==> config.mk <==
export PLATFORM = ihp-sg13g2
export DESIGN_NAME = des_perm_pipe
export DESIGN_NICKNAME = d
export VERILOG_FILES = /design/src/rtl/des_pkg.sv /design/src/rtl/des_perm_lane.sv /design/src/rtl/des_perm_pipe.sv
export SDC_FILE = /design/constraint.sdc
export NUM_CORES = 1
export LEC_CHECK = 0
export BUFFER_PORTS_ARGS = -buffer_cell sg13g2_buf_2
export CAP_MARGIN = 20
export CORE_AREA = 35 35 249 252
export DETAILED_ROUTE_END_ITERATION = 10
export DIE_AREA = 0 0 284 287
export GPL_ROUTABILITY_DRIVEN = 0
export SYNTH_ARGS = -nofsm -noshare
export SYNTH_HDL_FRONTEND = slang
export SYNTH_HIERARCHICAL = 1
export SYNTH_SLANG_ARGS = --single-unit
==> constraint.sdc <==
create_clock -name clk -period 2.9 [get_ports clk]
set_clock_uncertainty 0.15 [all_clocks]
set_input_delay 0.58 -clock clk [delete_from_list [all_inputs] [get_ports clk]]
set_output_delay 0.58 -clock clk [all_outputs]
set_load 0.01 [all_outputs]
==> src/rtl/des_pkg.sv <==
// DES permutation tables and the shared bit-permutation helper.
// Tables use FIPS 46-3 numbering: DES bit n is vector bit [64-n], so DES bit 1 is the MSB.
package des_pkg;

    typedef logic [63:0] des_blk_t;

    localparam int DES_IP [1:64] = '{
        58, 50, 42, 34, 26, 18, 10,  2,
        60, 52, 44, 36, 28, 20, 12,  4,
        62, 54, 46, 38, 30, 22, 14,  6,
        64, 56, 48, 40, 32, 24, 16,  8,
        57, 49, 41, 33, 25, 17,  9,  1,
        59, 51, 43, 35, 27, 19, 11,  3,
        61, 53, 45, 37, 29, 21, 13,  5,
        63, 55, 47, 39, 31, 23, 15,  7
    };

    localparam int DES_FP [1:64] = '{
        40,  8, 48, 16, 56, 24, 64, 32,
        39,  7, 47, 15, 55, 23, 63, 31,
        38,  6, 46, 14, 54, 22, 62, 30,
        37,  5, 45, 13, 53, 21, 61, 29,
        36,  4, 44, 12, 52, 20, 60, 28,
        35,  3, 43, 11, 51, 19, 59, 27,
        34,  2, 42, 10, 50, 18, 58, 26,
        33,  1, 41,  9, 49, 17, 57, 25
    };

    // mode=0 applies IP, mode=1 applies IP^-1; output DES bit i = input DES bit TABLE[i].
    function automatic des_blk_t des_permute(input des_blk_t blk, input logic mode);
        des_blk_t   res;
        int         src;
        logic [5:0] w_dst;
        logic [5:0] w_src;
        res = '0;
        for (int i = 1; i <= 64; i++) begin
            src      = mode ? DES_FP[i] : DES_IP[i];
            w_dst    = 6'(64 - i);
            w_src    = 6'(64 - src);
            res[w_dst] = blk[w_src];
        end
        return res;
    endfunction

endpackage

==> src/rtl/des_perm_lane.sv <==
// One combinational 64-bit DES permutation lane, IP or IP^-1 selected by i_mode.
module des_perm_lane
    import des_pkg::*;
(
    input  logic     i_mode,
    input  des_blk_t i_blk,
    output des_blk_t o_blk
);

    assign o_blk = des_permute(i_blk, i_mode);

endmodule

==> src/rtl/des_perm_pipe.sv <==
// Pipelined DES IP / IP^-1 engine over LANES blocks per beat, with tag sideband,
// valid/ready flow control on both ends and a wrapping completed-beat counter.
module des_perm_pipe
    import des_pkg::*;
#(
    parameter int LANES       = 1,
    parameter int PIPE_STAGES = 2,
    parameter int TAG_W       = 4,
    parameter int CNT_W       = 16
) (
    input  logic                  clk,
    input  logic                  rst,
    input  logic                  in_valid,
    output logic                  in_ready,
    input  logic                  in_mode,
    input  logic [TAG_W-1:0]      in_tag,
    input  logic [64*LANES-1:0]   in_data,
    output logic                  out_valid,
    input  logic                  out_ready,
    output logic                  out_mode,
    output logic [TAG_W-1:0]      out_tag,
    output logic [64*LANES-1:0]   out_data,
    output logic [CNT_W-1:0]      beat_cnt
);

    localparam int DW = 64 * LANES;

    logic [DW-1:0]    w_perm;
    logic             r_v    [PIPE_STAGES];
    logic             r_mode [PIPE_STAGES];
    logic [TAG_W-1:0] r_tag  [PIPE_STAGES];
    logic [DW-1:0]    r_data [PIPE_STAGES];
    logic             w_adv  [PIPE_STAGES];
    logic             w_load [PIPE_STAGES];
    logic [CNT_W-1:0] r_cnt;
    logic             w_in_fire;
    logic             w_out_fire;

    genvar k;
    generate
        for (k = 0; k < LANES; k++) begin : g_lane
            des_perm_lane u_lane (
                .i_mode (in_mode),
                .i_blk  (in_data[64*k +: 64]),
                .o_blk  (w_perm[64*k +: 64])
            );
        end
    endgenerate

    // A stage advances when it holds a beat and its successor can load; it loads
    // when empty or advancing, so bubbles collapse regardless of out_ready.
    genvar s;
    generate
        for (s = 0; s < PIPE_STAGES; s++) begin : g_ctl
            if (s == PIPE_STAGES - 1) begin : g_last
                assign w_adv[s] = r_v[s] & out_ready;
            end else begin : g_mid
                assign w_adv[s] = r_v[s] & w_load[s+1];
            end
            assign w_load[s] = ~r_v[s] | w_adv[s];
        end
    endgenerate

    // Handshake: a beat moves on valid & ready; out_* hold while out_valid & !out_ready.
    assign in_ready   = ~rst & w_load[0];
    assign w_in_fire  = in_valid & in_ready;
    assign w_out_fire = w_adv[PIPE_STAGES-1] & ~rst;

    always_ff @(posedge clk) begin
        if (rst) begin
            for (int i = 0; i < PIPE_STAGES; i++) begin
                r_v[i]    <= 1'b0;
                r_mode[i] <= 1'b0;
                r_tag[i]  <= '0;
                r_data[i] <= '0;
            end
            r_cnt <= '0;
        end else begin
            if (w_load[0]) begin
                r_v[0] <= w_in_fire;
            end
            if (w_in_fire) begin
                r_mode[0] <= in_mode;
                r_tag[0]  <= in_tag;
                r_data[0] <= w_perm;
            end
            for (int i = 1; i < PIPE_STAGES; i++) begin
                if (w_load[i]) begin
                    r_v[i] <= r_v[i-1];
                    if (r_v[i-1]) begin
                        r_mode[i] <= r_mode[i-1];
                        r_tag[i]  <= r_tag[i-1];
                        r_data[i] <= r_data[i-1];
                    end
                end
            end
            if (w_out_fire) begin
                r_cnt <= r_cnt + CNT_W'(1);
            end
        end
    end

    assign out_valid = r_v[PIPE_STAGES-1];
    assign out_mode  = r_mode[PIPE_STAGES-1];
    assign out_tag   = r_tag[PIPE_STAGES-1];
    assign out_data  = r_data[PIPE_STAGES-1];
    assign beat_cnt  = r_cnt;

endmodule
==> summary.md, run 1 <==
| Metric | Value |
|---|---|
| DR iter-0 viols | `223` |
| N_diodes | `0` |
| First-pass GRT wire length | `approximately 43000 µm` |
| Busiest metal layer after global routing | `Metal2` |
| Power per Cell Area | `between 300 and 400 nW/µm²` |
| Number of post-CTS setup repair buffers | `0` |
| Crit. End Element | `output port` |
| Initial antenna violation count | `0` |
| Core box area | `between 40000 and 50000 µm²` |
| Avg WL per Cell | `28.6 µm` |
| Mapped Area | `13500 µm²` |
| CP required | `between 2000 and 2500 ps` |
| DR vias/cell | `about 4.9` |
| Cells along the critical path | `buf_2 -> buf_1 -> inv_1 -> and2_1 -> buf_2` |
| Metal2 usage | `11.7%` |
| Cell with the most instances after synthesis | `dfrbpq_1` |
| Slew Limit Headroom | `between 80% and 90%` |
| Setup violations, final | `0` |
| Yosys cell types | `28` |
| FF-to-FF setup slack | `1150 ps` |
| Run status | `finished with violations` |
| Filler Cell Count | `between 2000 and 3000` |
| Largest net degree at the start of global routing | `17` |
| DRC Markers | `0` |
| Final period utilization | `approximately 63%` |
| Top post-synthesis cells by count | `156 x dfrbpq_1, 143 x inv_1, 81 x buf_1` |
| Die area | `81500 µm²` |
| Final WL | `about 30000 µm` |
| Metal4 global-route usage | `0%` |
| Avg Synthesized Cell Area | `18.1 µm²` |
| Worst setup startpoint | `rst` |
| CP Launch Type | `primary input` |
| Worst-skew pair later-pin latency | `around 370 ps` |
| Layout Area Growth over Synthesis | `22.7%` |
| Worst vdd ir | `about 6.9 mV` |
| I/O Buffers | `between 150 and 200` |
| Post-route setup slack | `~1100 ps` |
| Critical-path top delay cell | `buf_1` |
| Number of synthesized register bits | `156` |
| Kind of critical path | `in -> out` |
| Share of the synthesized area in the top cell type | `roughly 56%` |
| Cells after synthesis | `750` |
| CP max FO | `8` |
| Hold/Removal Path Class | `reg -> reg` |
| Tap Cells | `0` |
| Gr usage total | `roughly 5%` |
| Lkg Pwr | `1870 nW` |
| Antenna Nets Post-Route | `0` |
| Synth area leaders | `dfrbpq_1 56%, mux2_1 8.2%, inv_1 5.7%` |
| Final Critical Period | `1830 ps` |
| Fin util | `about 37%` |
| I/O Pins | `160` |
| Failing checks | `fanout limit` |
| Length of the first detailed-routing pass in iterations | `4` |
| Fmax | `0.546 GHz` |
| CTS tree | `built` |
| Grt Metal3 use | `just over 8%` |
| Die height | `around 290 µm` |
| Clk root buf | `buf_8` |
| TritonCTS Buffers | `roughly 50` |
| Final instance area | `around 17000 µm²` |
| CTS H-tree depth | `5` |
| Reg2reg path depth | `7` |
| Die W | `approximately 280 µm` |
| Hpwl dp | `around 25000 µm` |
| Worst path max stage delay | `approximately 160 ps` |
| Most used cell, CP | `buf_2` |
| Final nets | `between 1000 and 1500` |
| Max-fanout violation count | `1` |
| DR vias | `between 5000 and 6000` |
| Area after DPL | `roughly 15000 µm²` |
| Post-synth top area cell | `dfrbpq_1` |
| Starting density of the core | `between 20% and 30%` |
| Vias in the first global route | `5681` |
| # rows | `56` |
| Least-Margin Pin Slew | `approximately 440 ps` |
| Syn. warnings | `4` |
| CP Data Arrival Time | `around 1100 ps` |
| Post-Place Setup Slack | `721 ps` |
| R2R Path Start | `r_v[0][1]` |
| Post_cts resized | `0` |
| Clock Path Buffers | `3` |
| Ys flop type | `dfrbpq_1` |
| Setup_tns | `0 ps` |
| Min-delay src | `r_data[0][98]` |
| Final hold violations | `0` |
| Fraction of layout cells with a size suffix above 1 | `between 20% and 30%` |
| Clock transition at path regs | `20 ps` |
| Max capacitance violation total | `0` |
| RSZ-0062 raised after global routing | `no` |
| # hold bufs at CTS | `0` |
| CTS sink cnt | `156` |
| Post-synthesis sequential area ratio | `around 56%` |
| Worst Hold Depth | `2` |
| Slew Limit Fails | `0` |
| GR Overflow Total | `0` |
state kept, by name, summed over array words and instances, names as in the netlist:
signal / cells
r_data: 128
beat_cnt: 16
r_tag: 8
r_mode: 2
r_v: 2
final timing paths:
check / endpoint
max: in_ready
min reg2reg: r_data[0][98]
max reg2reg: r_mode[0][0]
min: r_data[0][98]
per-stage QoR:
stage | cells | power (mW) | hold WS [ps]
4_1_cts | 1060 | 5.76 | 132
2_1_floorplan | 905 | 3.29 | 110
3_5_place_dp | 1007 | 3.36 | 128
5_1_grt | 1060 | 5.90 | 133
3_3_place_gp | 1007 | 3.35 | 122
6_report | 1060 | 5.70 | 131
metal layers:
metal   wire length [µm]  part of all wire, %  vias to the layer above
Metal1                 -                    -                     2933
Metal2             16400                   54                     2233
Metal3             13800                   45                       43
Metal4               204                 0.67                        0
Metal5                 0                    0                        -
layout make-up:
class,instances,area [µm²],share of cell area (%)
Clock buffer,49,1500,9.05
Multi-Input combinational cell,333,3660,22.0
Sequential cell,156,7640,46.0
Timing Repair Buffer,219,1890,11.3
Inverter,143,778,4.68
Tie cell,156,1130,6.81
Clock inverter,4,21.8,0.131
critical path: cells and delay by family:
family / cells / cell delay, ps
and+or+nand+nor: 1 / 80
buffers and inverters: 4 / 430
cells in the final DEF, fill, tap and decap left out, types with 6 or more instances in the layout:
master    count
buf_2       164
dfrbpq_1    156
tiehi       156
inv_1       147
nand2_1      74
o21ai_1      69
a22oi_1      69
mux2_1       61
buf_1        55
buf_8        33
nor2_1       17
buf_16       16
xnor2_1      10
nor4_1        6
report_power, final:
| part | switching (mW) | internal (mW) |
|---|---|---|
| sequential | 0.0305 | 3.02 |
| combinational | 0.159 | 0.120 |
| clock | 0.724 | 1.64 |
| total | 0.914 | 4.78 |
logic make-up (layout without fill, tap and decap cells):
family / count (synthesis) / in the layout / synth area share [%]
xor+xnor: 15 / 15 / 1.61
compound gates: 142 / 142 / 10.4
mux: 61 / 61 / 8.17
other cells: 1 / 156 / 0.0536
buf+inv: 260 / 415 / 16.5
flops: 156 / 156 / 56.4
simple gates: 115 / 115 / 6.83
Power figures use the tool's default switching activity.
==> run 2: changes to the inputs <==
Settings changed: ABC_AREA from default to 1, CORE_AREA 35 35 249 252 to 35 35 260 263, DIE_AREA 0 0 284 287 to 0 0 295 298.
Clock period 2.9 ns to 1.92 ns, I/O delays scaled along.
==> run 2 against run 1 <==
Compared with the run above: the flow still finishes with violations (fanout limit); setup slack worse by 750 ps; combinational power up 110%; register-to-register slack worse by 670 ps.
==> summary.md, run 2 <==
| Metric | Value |
|---|---|
| DR vias | `approximately 6600` |
| Largest register FFs | `~130` |
| Failing checks | `fanout limit` |
| Max-fanout violation count | `1` |
| Initial antenna violation count | `0` |
| DR iter-0 viols | `roughly 290` |
| Lkg Pwr | `2070 nW` |
| DR vias/cell | `~5.0` |
| CP max FO | `4` |
| Synth area leaders | `dfrbpq_1 51%, nand2_2 9.0%, nand3_1 8.6%` |
| Final WL | `35800 µm` |
| I/O Pins | `160` |
| Cell with the most instances after synthesis | `dfrbpq_1` |
| Yosys cell types | `25` |
| I/O Buffers | `159` |
| Die W | `approximately 300 µm` |
| Inst Count DP | `1252` |
| Slew Limit Fails | `0` |
| Filler Cell Count | `roughly 3300` |
| CTS tree | `built` |
| Kind of critical path | `reg -> out` |
| TritonCTS Buffers | `49` |
| Antenna Nets Post-Route | `0` |
| Starting density of the core | `around 30%` |
| Final nets | `around 1400` |
| Non-Filler Instances | `between 1000 and 1500` |
| Hpwl dp | `between 20000 and 30000 µm` |
| Hold/Removal Path Class | `in -> reg` |
| Final period utilization | `roughly 83%` |
| Die area | `between 80000 and 90000 µm²` |
| Clock transition at path regs | `30 ps` |
| Setup violations, final | `0` |
| First-pass GRT wire length | `between 50000 and 60000 µm` |
| Number of synthesized register bits | `between 150 and 200` |
| Gr usage total | `roughly 5.4%` |
| Mapped Area | `between 10000 and 15000 µm²` |
| # rows | `59` |
| Clk root buf | `buf_8` |
| Crit. End Element | `output port` |
| Clock Path Buffers | `3` |
| Worst-skew pair later-pin latency | `roughly 380 ps` |
| Run status | `finished with violations` |
| CP Launch Type | `flip-flop` |
| Top post-synthesis cells by count | `156 x dfrbpq_1, 150 x inv_1, 142 x nand3_1` |
| Avg Synthesized Cell Area | `about 15 µm²` |
| Setup_tns | `0 ps` |
| Core box area | `around 50000 µm²` |
| Power per Cell Area | `just under 500 nW/µm²` |
| CTS H-tree depth | `5` |
| DRC Markers | `0` |
| Number of post-CTS setup repair buffers | `0` |
| Commonest non-fill, non-tap cell in the layout | `buf_2` |
| GR Overflow Total | `0` |
| Slew Limit Headroom | `around 88%` |
| CP required | `approximately 1400 ps` |
| Footprint of the multi-input gates | `roughly 4800 µm²` |
| Ys flop type | `dfrbpq_1` |
| Syn. warnings | `4` |
| Length of the first detailed-routing pass in iterations | `4` |
| Die height | `about 300 µm` |
| CTS sink cnt | `156` |
| Final hold violations | `0` |
| Max capacitance violation total | `0` |
| Worst vdd ir | `roughly 24 mV` |
| Fraction of layout cells with a size suffix above 1 | `27.3%` |
| Largest net degree at the start of global routing | `17` |
| Cells after synthesis | `967` |
| Share of the synthesized area in the top cell type | `51.2%` |
| Commonest cells after routing, fill and taps aside | `170 x buf_2, 156 x dfrbpq_1, 156 x tiehi, 154 x inv_1, 142 x nand3_1` |
| Vias in the first global route | `just under 7000` |
| Tap Cells | `0` |
| Layout Area Growth over Synthesis | `22.9%` |
| Least-Margin Pin Slew | `roughly 300 ps` |
| Avg WL per Cell | `around 27 µm` |
| Fmax | `between 0.6 and 0.7 GHz` |
| Post-synthesis sequential area ratio | `51.2%` |
| RSZ-0062 raised after global routing | `no` |
| Post-synth top area cell | `dfrbpq_1` |
| Reg area | `~7600 µm²` |
| Final Critical Period | `around 1600 ps` |
| N_diodes | `0` |
| Largest Register | `r_data` |
| CP Data Arrival Time | `between 1000 and 1500 ps` |
==> run 2: cell count changes after synthesis, moves of 6 or more <==
cell     before  now
nand3_1       4  142
nand2_2       1  123
o21ai_1      69  139
a22oi_1      69    0
mux2_1       61    0
nor3_1        1   14
buf_8         7   18
buf_1        81   91
xnor2_1      10    0
inv_1       143  150
nor4_1        6    0
==> run 2: through the flow <==
step,util (%),cell area [µm²],setup WS [ps],hold WS (ps),total power [mW]
after detailed placement,33.5,16800,204,131,5.28
after CTS,36.6,18300,267,2.27,8.91
after global routing,36.7,18400,110,4.71,9.14
after global placement,33.5,16800,231,128,5.27
final,36.7,18400,318,39.0,8.85
after floorplan,-,16100,601,121,5.10
==> run 2: worst max-delay path: stages, from the launching register on <==
cell	delay, ps
dfrbpq_1	210
nand2b_1	110
nor2_1	100
inv_1	60
nand2_1	60
inv_1	60
buf_2	90
==> run 2: area by class of cell <==
class / instances / share of cell area (%)
Clock buffer: 49 / 8.19
Clock inverter: 4 / 0.119
Inverter: 152 / 4.67
Multi-Input combinational cell: 524 / 26.4
Sequential cell: 156 / 41.6
Tie cell: 156 / 6.17
Timing Repair Buffer: 267 / 12.9
==> run 2: cell families (layout without fill, tap and decap cells) <==
kind of cell / count (synthesis) / in the layout / synth area share (%)
DFF: 156 / 156 / 51.2
AOI/OAI and AO/OA: 146 / 146 / 8.93
and+or+nand+nor: 378 / 378 / 23.5
buffers and inverters: 286 / 472 / 16.4
other: 1 / 156 / 0.0486
==> run 2: final timing paths <==
kind,start,end,slack [ps],cells after the start
worst min-delay path,in_tag[3],r_tag[0][3],40,3
worst min register to register,r_data[0][41],r_data[0][105],140,2
worst max register to register,r_v[0][1],r_data[0][107],480,10
worst max-delay path,r_v[0][1],in_ready,320,6
==> run 2: report_power, final <==
| part | internal, mW | switching (mW) | total (mW) |
|---|---|---|---|
| Combinational | 0.217 | 0.373 | 0.591 |
| Clock | 2.48 | 1.13 | 3.60 |
| Sequential | 4.60 | 0.0524 | 4.65 |
==> run 2: repair_timing <==
item | CTS | global route
resized for setup | 0 | 0
hold endpoints to repair | 1 | 2
hold buffers | 1 | 2
==> run 2: metal layers <==
metal	wire, µm	global-route usage, %	vias up
Metal1	-	-	3630
Metal2	20100	13.8	2859
Metal3	15000	8.23	95
Metal4	808	0	0
Metal5	0	0	-
